<file path="src/rtl/tiny_8_bit_cpu.sv">
// Single-cycle RV32I-subset demo CPU: fixed 16-word ROM, 16-word data RAM,
// one instruction per rising edge of an internally divided slow clock.
module tiny_8_bit_cpu #(
  parameter int CLK_DIV = 4
) (
  input  logic CLK,
  input  logic RST,
  output logic led_red,
  output logic led_green,
  output logic led_blue
);

  localparam logic [31:0] DIV_LAST = 32'(CLK_DIV - 1);

  localparam logic [6:0] OPC_OP    = 7'b0110011;
  localparam logic [6:0] OPC_IMM   = 7'b0010011;
  localparam logic [6:0] OPC_LOAD  = 7'b0000011;
  localparam logic [6:0] OPC_STORE = 7'b0100011;
  localparam logic [6:0] OPC_JAL   = 7'b1101111;

  // Declaration values give the FPGA power-up state, identical to reset.
  logic [31:0] r_div_cnt = 32'd0;
  logic        slow_clk  = 1'b0;
  logic [31:0] PC        = 32'd0;
  logic [31:0] IR        = 32'd0;
  logic [31:0] R     [0:31] = '{default: 32'd0};
  logic [31:0] r_dmem [0:15] = '{default: 32'd0};

  logic        w_tick;
  logic [31:0] w_instr;
  logic [6:0]  w_opcode;
  logic [4:0]  w_rd;
  logic [4:0]  w_rs1;
  logic [4:0]  w_rs2;
  logic [2:0]  w_funct3;
  logic [6:0]  w_funct7;
  logic [31:0] w_rs1_val;
  logic [31:0] w_rs2_val;
  logic [31:0] w_imm_i;
  logic [31:0] w_imm_s;
  logic [31:0] w_imm_j;
  logic [31:0] w_addr;
  logic        w_rd_we;
  logic [31:0] w_rd_data;
  logic        w_mem_we;
  logic [31:0] w_pc_next;

  function automatic logic [31:0] rom_word(input logic [3:0] idx);
    case (idx)
      4'd0:    rom_word = 32'h00500093;
      4'd1:    rom_word = 32'h00300113;
      4'd2:    rom_word = 32'h002081B3;
      4'd3:    rom_word = 32'h40108233;
      4'd4:    rom_word = 32'h00118293;
      4'd5:    rom_word = 32'h02A00313;
      4'd6:    rom_word = 32'h00000393;
      4'd7:    rom_word = 32'h0063A023;
      4'd8:    rom_word = 32'h0003A403;
      4'd9:    rom_word = 32'h000404B3;
      4'd10:   rom_word = 32'h0000006F;
      default: rom_word = 32'h00000013;
    endcase
  endfunction

  // A tick is the CLK edge on which slow_clk rises.
  assign w_tick = (r_div_cnt == DIV_LAST) && !slow_clk;

  assign w_instr   = rom_word(PC[5:2]);
  assign w_opcode  = w_instr[6:0];
  assign w_rd      = w_instr[11:7];
  assign w_funct3  = w_instr[14:12];
  assign w_rs1     = w_instr[19:15];
  assign w_rs2     = w_instr[24:20];
  assign w_funct7  = w_instr[31:25];
  assign w_rs1_val = (w_rs1 == 5'd0) ? 32'd0 : R[w_rs1];
  assign w_rs2_val = (w_rs2 == 5'd0) ? 32'd0 : R[w_rs2];
  assign w_imm_i   = {{20{w_instr[31]}}, w_instr[31:20]};
  assign w_imm_s   = {{20{w_instr[31]}}, w_instr[31:25], w_instr[11:7]};
  assign w_imm_j   = {{12{w_instr[31]}}, w_instr[19:12], w_instr[20],
                      w_instr[30:21], 1'b0};

  // Decode and execute the instruction addressed by PC.
  always_comb begin
    w_rd_we   = 1'b0;
    w_rd_data = 32'd0;
    w_mem_we  = 1'b0;
    w_addr    = 32'd0;
    w_pc_next = PC + 32'd4;
    case (w_opcode)
      OPC_OP: begin
        if (w_funct3 == 3'b000 && w_funct7 == 7'b0000000) begin
          w_rd_we   = 1'b1;
          w_rd_data = w_rs1_val + w_rs2_val;
        end else if (w_funct3 == 3'b000 && w_funct7 == 7'b0100000) begin
          w_rd_we   = 1'b1;
          w_rd_data = w_rs1_val - w_rs2_val;
        end else begin
          w_rd_we   = 1'b0;
        end
      end
      OPC_IMM: begin
        if (w_funct3 == 3'b000) begin
          w_rd_we   = 1'b1;
          w_rd_data = w_rs1_val + w_imm_i;
        end else begin
          w_rd_we   = 1'b0;
        end
      end
      OPC_LOAD: begin
        w_addr = w_rs1_val + w_imm_i;
        if (w_funct3 == 3'b010) begin
          w_rd_we   = 1'b1;
          w_rd_data = r_dmem[w_addr[5:2]];
        end else begin
          w_rd_we   = 1'b0;
        end
      end
      OPC_STORE: begin
        w_addr = w_rs1_val + w_imm_s;
        if (w_funct3 == 3'b010) begin
          w_mem_we = 1'b1;
        end else begin
          w_mem_we = 1'b0;
        end
      end
      OPC_JAL: begin
        w_rd_we   = 1'b1;
        w_rd_data = PC + 32'd4;
        w_pc_next = PC + w_imm_j;
      end
      default: begin
        w_rd_we   = 1'b0;
      end
    endcase
  end

  // Clock divider producing slow_clk.
  always_ff @(posedge CLK) begin
    if (RST) begin
      r_div_cnt <= 32'd0;
      slow_clk  <= 1'b0;
    end else if (r_div_cnt == DIV_LAST) begin
      r_div_cnt <= 32'd0;
      slow_clk  <= ~slow_clk;
    end else begin
      r_div_cnt <= r_div_cnt + 32'd1;
    end
  end

  // Architectural state update, once per tick; reset wins over a tick.
  always_ff @(posedge CLK) begin
    if (RST) begin
      PC <= 32'd0;
      IR <= 32'd0;
      for (int i = 0; i < 32; i++) R[i] <= 32'd0;
      for (int j = 0; j < 16; j++) r_dmem[j] <= 32'd0;
    end else if (w_tick) begin
      IR <= w_instr;
      PC <= w_pc_next;
      if (w_rd_we && w_rd != 5'd0) R[w_rd] <= w_rd_data;
      if (w_mem_we) r_dmem[w_addr[5:2]] <= w_rs2_val;
    end
  end

  assign led_red   = ~R[5][0];
  assign led_green = ~R[5][1];
  assign led_blue  = ~R[5][2];

endmodule

</file>
<file path="config.mk">
export PLATFORM = asap7
export DESIGN_NAME = tiny_8_bit_cpu
export DESIGN_NICKNAME = d
export VERILOG_FILES = /design/src/rtl/tiny_8_bit_cpu.sv
export SDC_FILE = /design/constraint.sdc
export NUM_CORES = 1
export LEC_CHECK = 0
export BUFFER_PORTS_ARGS = -buffer_cell BUFx4_ASAP7_75t_R
export CAP_MARGIN = 20
export CELL_PAD_IN_SITES_DETAIL_PLACEMENT = 1
export CELL_PAD_IN_SITES_GLOBAL_PLACEMENT = 1
export CORE_MARGIN = 1
export CORE_UTILIZATION = 45
export CORNER = BC
export DETAILED_ROUTE_END_ITERATION = 6
export PLACE_DENSITY = 0.86
export REMOVE_ABC_BUFFERS = 1
export SLEW_MARGIN = 10
export SYNTH_ARGS = -nofsm -noshare
export SYNTH_HDL_FRONTEND = slang
export SYNTH_SLANG_ARGS = --single-unit
</file>
<file path="constraint.sdc">
# times in ps, capacitances in fF
create_clock -name CLK -period 740 [get_ports CLK]
set_clock_uncertainty 10 [all_clocks]
set_input_delay 37 -clock CLK [delete_from_list [all_inputs] [get_ports CLK]]
set_output_delay 37 -clock CLK [all_outputs]
set_load 1 [all_outputs]
</file>
* Word-level counts from Yosys, hierarchy flattened
Memory sizes are Yosys's and may differ from the RTL's. A register that Yosys moved wholly into a read port is not among the register bits.
Index checks and enable logic that the tools add are counted.
** Word-level totals
- Flip-flop bits (word level) :: 65
- RAM bits :: 1536
- Memory bits (read-only) :: 320
- Input port bits :: 2
- Output and inout port bits :: 3
- Logic and storage cells :: 71
- Memories :: 3
** Operators by class
- Add/sub/neg operators :: 7
- Eq/ne operators :: 8
- Multiplexer cells :: 33
- Bitwise gates (word level) :: 4
- Reductions and logical operators :: 13
** Memories
- R :: words 32, bits a word 32, rd ports 3, clocked after memory_dff 0, wr ports 32, RTL line 26 : logic [31:0] R [0:31] = '{default: 32'd0};
- r_dmem :: words 16, bits a word 32, rd ports 1, clocked after memory_dff 0, wr ports 16, RTL line 27 : logic [31:0] r_dmem [0:15] = '{default: 32'd0};
- (name not given) :: words 16, bits a word 20, rd ports 1, clocked after memory_dff 1, wr ports 0, RTL line 49 : case (idx)
** Operator list (number)
- two-way mux 32 bit :: 9
- one-hot mux 32 bit (4 select lines) :: 1
- adder 32 bit :: 3
- OR reduction 32 bit :: 2
- adder 32 x 1 -> 32 bit, second input constant :: 1
- adder 32 x 3 -> 32 bit, second input constant :: 1
- == test 32 x 2 -> 1 bit, second input constant :: 1
- subtractor 32 bit :: 1
- == test 7 x 6 -> 1 bit, second input constant :: 3
- two-way mux 1 bit :: 17
- two-way mux 4 bit :: 3
- one-hot mux 6 bit (2 select lines) :: 1
- zero test 5 bit :: 2
- == test 7 x 2 -> 1 bit, second input constant :: 1
- == test 7 x 5 -> 1 bit, second input constant :: 1
- == test 7 bit, second input constant :: 1
- zero test 7 bit :: 1
- adder 6 bit :: 1
- two-way mux 5 bit :: 1
- nonzero test 5 bit :: 1
- logical AND 1 bit :: 4
- inverter 1 bit :: 4
- one-hot mux 1 bit (4 select lines) :: 1
- == test 3 x 2 -> 1 bit, second input constant :: 1
- 3 further kinds :: 3

* Depth between registers and ports, before layout
Gate-level depths: netlist of run 1.
- Word-level depth :: 12
- Depth in mapped cells :: 24
- Depth with buffers taken out :: 18

* Least setup slack after synthesis of run 1
No wires, ideal clock.
- Path kind :: register -> register
- Start point :: register w_instr[16] (netlist name)
- End point :: memory R[10][5]
- Setup time :: 15.2 ps
- Data arrival time :: 501.4 ps
- Required time :: 714.8 ps
- Slack :: 213.4 ps
- Stages on the path, launching flop included :: 24
- Path buffers :: 6
- Period minus slack after synthesis :: 526.6 ps
- Cell sequence :: DFFHQNx1 -> BUFx4f -> INVx1 -> BUFx2 -> AO21x1 -> AO22x1 -> OAI21x1 -> NAND2x1 -> INVx1 -> FAx1 -> BUFx2 -> INVx1 -> AND2x2 -> OA21x2 -> OR4x1 -> BUFx2 -> BUFx2 -> AND3x1 -> OR4x1 -> AOI21x1 -> OA33x2 -> AO221x1 -> BUFx2 -> AO21x1
** RTL lines (RTL line)
- end, declared :: 26

==> impl_metrics.toml, run 1 <==
[routing]
drtIter0Drc = 469
m4WireLength_um = 497
ant_nets = 0
avgRoutedWirePerCell_um = 2.78
first_pass_iters = 4
vias = 15800
wirelength_m2_um = 1940
totalWireLength_um = 5140
vias_per_cell = 8.56
wl_m3_um = 2620
drc = 0

[clock_network]
cts_buffers = 15
cts_resized = 0
htree_levels = 1
cts_hold_buf = 0
postCtsSetupBuffers = 0
clock_path_buffers = 3
clkSinkCount = 240
cts_tree = "done"
root_buffer = "BUFx8"
clk_pin_slew_ps = 17
insertion_delay_ps = 67

[hold_path]
worstHoldPathCells = 3
min_to = "r_dmem[5][0]"
hp-start = "RST"
min_path_type = "in2reg"

[power]
p_sw_share_pct = 23.9
ir_drop_mv = 3.20
clockPowerShare_pct = 43.4
cellInternalPower_mw = 0.760
power.switching_mw = 0.238
total_leakage_power_nw = 154
seqPwrFrac_pct = 49.8
combPwrFrac_pct = 6.8
fin_total_pwr_mw = 0.998
powerDensity_nw_per_um2 = 4680

[die]
die_width_um = 23.7
num_rows = 79
die_y_um = 23.7
die_area_um2 = 560
boundaryPins = 5
coreArea_um2 = 461
initial_core_util_pct = 45.8

[cells_and_area]
fin_area_um2 = 213
fin_util_pct = 46.3
stdcell_count = 1846
layout_commonest_cell = "DFFHQNx1"
diodes = 0
drive_gt1_share_pct = 24.9
nets = 1692
layout_common_cells = "DFFHQNx1, AO21x1, INVx1"
syn_to_final_growth_pct = 1.06
multi_input_area_um2 = 122
area.sequential_um2 = 70.0
fillers = 2950

[setup_path]
cpPeakStageDelay_ps = 60
r2r-end = "R[13][2]"
crit_fanout = 53
r2r_setup_slack_ps = 72
cp-start-kind = "flop"
reg2reg_depth = 19
crit_slowest_cell = "AO221x1"
crit_type = "reg2reg"
worstPathRequired_ps = 793
critPathCaptureType = "flop"
cpMostUsedCell = "AO21x1"
cp.arrival_ps = 721
rr_startpoint = "w_instr[15]"
crit_chain = "BUFx3 > INVx2 > AO21x1 > AO22x1 > OAI21x1 > NAND2x1 > INVx1 > FAx1 > INVx1 > OR3x1 > AO22x1 > AND4x1 > BUFx3 > NAND2x1 > OA211x2 > OA22x2 > AO21x1 > AO221x1 > AO21x1"

[global_route]
grt_first_pass_wirelength_um = 7850
grt_overflow = 0
grt_use_total_pct = 10.7
grt_pass1_vias = 14700
grt_max_degree = 77

[yosys]
yosysUniqueCellTypes = 41
netlist_area_um2 = 211
yosysWarnings = 1
synth.top_cell.area_share_pct = 33.2
yosysSeqAreaShare_pct = 33.2
synthArstFlopShare_pct = 0
avgSynthCellArea_um2 = 0.118
ys.flop_type = "DFFHQNx1"
synth_top_area_cell = "DFFHQNx1"
synth.ff_latch_count = 240
synth_area_leaders = "DFFHQNx1, AO21x1, OA21x2, OR3x1, OR4x1"
synthCells = 1793

[timing]
post-route-period-util_pct = 90.3
finalMaxSlewViolations = 0
setup-tns-final_ps = 0
setup_viol = 0
rsz0062_at_grt = "false"
fmax_ghz = 1.50
fin_ws_ps = 71.7
finalCriticalPeriod_ps = 668
hold_viol = 0
max_slew.worst_pin.slew_ps = 290
slew-limit-headroom_pct = 9.50
hold_ws_ps = 35.7

[placement]
postPlaceCellArea_um2 = 207
hpwl_um = 3310
io_buffers = 4
dp.cells = 1821
globalplace.congestion = 0.584
dp_slack_ps = 83.8

[run]
cap_violations = 0

[outcome]
status = "complete, no violations"
## sequential cells by signal, summed over array words and instances (netlist names)
name / cells
r_div_cnt: 32
slow_clk: 1
PC: 5
R: 90
w_instr: 16
r_dmem: 96
## final cells by class
cell class                 instances  share of cell area [%]
clock buffer                      22                    2.91
clock inverter                     3                   0.280
inverter                         182                    3.75
multi-input combinational       1221                    57.2
sequential                       240                    32.8
tap                              158                    2.16
timing repair buffer              20                   0.902
## cells by family after synthesis
kind of cell               Yosys count  synth area share, %
and+or+nand+nor                    687                 29.8
adders and majority gates           16                 1.34
AOI/OAI and AO/OA                  493                 24.7
DFF                                240                 33.2
buffers and inverters              332                 9.05
xor gates and xnor gates            25                 1.90
## critical path: cells and delay by family (launching register included)
kind,cells,cell delay (ps)
AOI/OAI and AO/OA,9,249
and+or+nand+nor,4,79
buffers and inverters,5,187
DFF,1,37
adders and majority gates,1,48
## layer usage
layer	global-route usage [%]	part of all wire [%]	up-vias
M7	0	0	-
M6	0	0	0
M5	1.45	1.7	0
M4	1.82	9.7	66
M3	22.8	51	917
M2	25.5	38	8870
M1	-	-	5956
## cell usage after synthesis (71+ instances only)
library cell / number
AO21x1: 190
NAND2x1: 103
INVx1: 180
OA21x2: 129
AND2x2: 97
OR4x1: 109
AND3x1: 74
BUFx2: 140
DFFHQNx1: 240
OR3x1: 128
NOR2x1: 117
OA211x2: 71
## how the worst max path moves through the flow
stage / cells after the start / startpoint / slack, ps / to
after floorplan: 14 / w_instr[20] / -103 / R[11][5]
after global placement: 19 / w_instr[15] / 101 / R[12][2]
after detailed placement: 19 / w_instr[15] / 84 / R[12][2]
after CTS: 19 / w_instr[15] / 90 / R[13][2]
after global routing: 19 / w_instr[15] / 57 / R[3][4]
final: 19 / w_instr[15] / 72 / R[13][2]
## power groups by stage
stage / sequential (mW) / clock (mW) / combinational [mW]
after global routing: 0.496 / 0.447 / 0.0706
after detailed placement: 0.514 / 0 / 0.0674
after floorplan: 0.514 / 0 / 0.0471
final: 0.497 / 0.433 / 0.0683
after global placement: 0.514 / 0 / 0.0670
after CTS: 0.498 / 0.434 / 0.0677
No activity file was read; power rests on OpenSTA's default activity.
==> inputs of run 2 (changes only) <==
--- a/config.mk
+++ b/config.mk
@@ -5,7 +5,7 @@
 export SDC_FILE = /design/constraint.sdc
 export NUM_CORES = 1
 export LEC_CHECK = 0
-export BUFFER_PORTS_ARGS = -buffer_cell BUFx4_ASAP7_75t_R
+export BUFFER_PORTS_ARGS = -buffer_cell BUFx3_ASAP7_75t_R
 export CAP_MARGIN = 20
 export CELL_PAD_IN_SITES_DETAIL_PLACEMENT = 1
 export CELL_PAD_IN_SITES_GLOBAL_PLACEMENT = 1
==> impl_metrics.toml, run 2 (synthesized netlist as in run 1, its figures left out) <==
[outcome]
status = "complete, no violations"

[power]
p_sw_share_pct = 24.6
power.switching_mw = 0.239
clockPowerShare_pct = 41.9
ir_drop_mv = 3.42
seqPwrFrac_pct = 51.0
total_leakage_power_nw = 153
cellInternalPower_mw = 0.733
powerDensity_nw_per_um2 = 4570
combPwrFrac_pct = 7.1

[clock_network]
cts_hold_buf = 0
clkSinkCount = 240
cts_tree = "done"
insertion_delay_ps = 68
clk_pin_slew_ps = 14
postCtsSetupBuffers = 0
cts_buffers = 15
root_buffer = "BUFx8"
cts_resized = 0
clock_path_buffers = 3
htree_levels = 1

[placement]
io_buffers = 4
dp.cells = 1822
hpwl_um = 3360
globalplace.congestion = 0.595

[timing]
hold_viol = 0
finalCriticalPeriod_ps = 651
max_slew.worst_pin.slew_ps = 246
fmax_ghz = 1.54
slew-limit-headroom_pct = 23.1
rsz0062_at_grt = "false"
finalMaxSlewViolations = 0
post-route-period-util_pct = 87.9
setup_viol = 0
hold_ws_ps = 20.5

[setup_path]
crit_family = "compound AO/OA/AOI/OAI gates"
cp.arrival_ps = 703
critPathCaptureType = "flop"
crit_chain = "INVx2 > AO21x1 > AO22x1 > OAI21x1 > NAND2x1 > INVx1 > FAx1 > INVx1 > AND2x2 > OA21x2 > OR4x1 > BUFx3 > OA211x2 > AO21x1 > AO21x1 > AO221x1 > AO21x1"
cpPeakStageDelay_ps = 80
cpMostUsedCell = "AO21x1"
crit_fanout = 44
crit_type = "reg2reg"
worstPathRequired_ps = 793
critPathBufInv = 4
cp-start-kind = "flop"
crit_slowest_cell = "DFFHQNx1"

[global_route]
grt_overflow = 0
grt_max_degree = 85
grt_pass1_vias = 14500
grt_first_pass_wirelength_um = 7850
grt_use_total_pct = 10.7

[die]
coreArea_um2 = 461
initial_core_util_pct = 45.8
die_y_um = 23.7
boundaryPins = 5
die_area_um2 = 560
die_width_um = 23.7
num_rows = 79

[routing]
totalWireLength_um = 5140
drc = 0
drtIter0Drc = 431
vias = 16000
ant_nets = 0
first_pass_iters = 4
vias_per_cell = 8.65
avgRoutedWirePerCell_um = 2.78

[cells_and_area]
syn_to_final_growth_pct = 0.843
diodes = 0
stdcell_count = 1847
largest_register_ffs = 96
largestRegisters = "r_dmem: 96 flops, R: 90 flops, r_div_cnt: 32 flops"
layout_commonest_cell = "DFFHQNx1"
layout_common_cells = "DFFHQNx1, AO21x1, INVx1"
drive_gt1_share_pct = 24.9
regMostFlops = "r_dmem"
nets = 1693

[hold_path]
min_path_type = "in2reg"

[run]
cap_violations = 0
run 2: cell types whose count changed in the layout (fill, tap and decap cells not counted), sizes merged:
| cell | previous run | this run |
|---|---|---|
| BUF | 42 | 41 |
| CKINVDC | 1 | 0 |
| INV | 184 | 187 |
run 2: area by class of cell:
| cell class | instances | area [um2] |
|---|---|---|
| sequential | 240 | 70.0 |
| clock inverter | 5 | 0.583 |
| timing repair buffer | 21 | 2.14 |
| tap | 158 | 4.61 |
| inverter | 182 | 7.99 |
| clock buffer | 20 | 5.55 |
| fill | 2920 | 248 |
| multi-input combinational | 1221 | 122 |
run 2: worst reg2reg max path, stage delays in order, from the launching register on:
cell and delay (ps):
DFFHQNx1 80, INVx2 60, AO21x1 24, AO22x1 21
OAI21x1 14, NAND2x1 34, INVx1 34, FAx1 55
INVx1 18, AND2x2 22, OA21x2 17, OR4x1 25
BUFx3 32, OA211x2 68, AO21x1 17, AO21x1 16
AO221x1 61, AO21x1 41
run 2: power by group through the flow:
stage | clock network [mW] | logic, mW | registers (mW)
6_report | 0.407 | 0.0687 | 0.496
5_1_grt | 0.422 | 0.0711 | 0.496
4_1_cts | 0.410 | 0.0683 | 0.497
3_3_place_gp | 0 | 0.0674 | 0.513
3_5_place_dp | 0 | 0.0681 | 0.513
2_1_floorplan | 0 | 0.0471 | 0.514
run 2: stage by stage:
| stage | setup slack (ps) | util, % | power, mW | cell area (um2) | TNS [ps] |
|---|---|---|---|---|---|
| after floorplan | -103 | - | 0.561 | 200 | -10733 |
| after global placement | 109 | 44.9 | 0.580 | 207 | 0 |
| after detailed placement | 103 | 44.9 | 0.581 | 207 | 0 |
| after CTS | 107 | 46.2 | 0.975 | 213 | 0 |
| after global routing | 71.3 | 46.2 | 0.989 | 213 | 0 |
| final | 89.2 | 46.2 | 0.972 | 213 | 0 |
run 2: path summary, 6_finish.rpt:
check	slack [ps]	cells past startpoint	startpoint	to
worst max-delay path	89	17	w_instr[15]	R[15][2]
worst min-delay path	21	3	RST	r_dmem[4][3]
worst max register to register	89	17	w_instr[15]	R[15][2]
worst min register to register	38	2	r_div_cnt[28]	r_div_cnt[28]
run 2: routing by layer:
metal / wire [um] / vias up / GRT usage [%]
M7: 0 / - / 0
M6: 0 / 0 / 0
M5: 60 / 0 / 1.09
M4: 512 / 58 / 1.76
M3: 2580 / 961 / 22.5
M2: 1980 / 9002 / 26.4
M1: - / 5958 / -
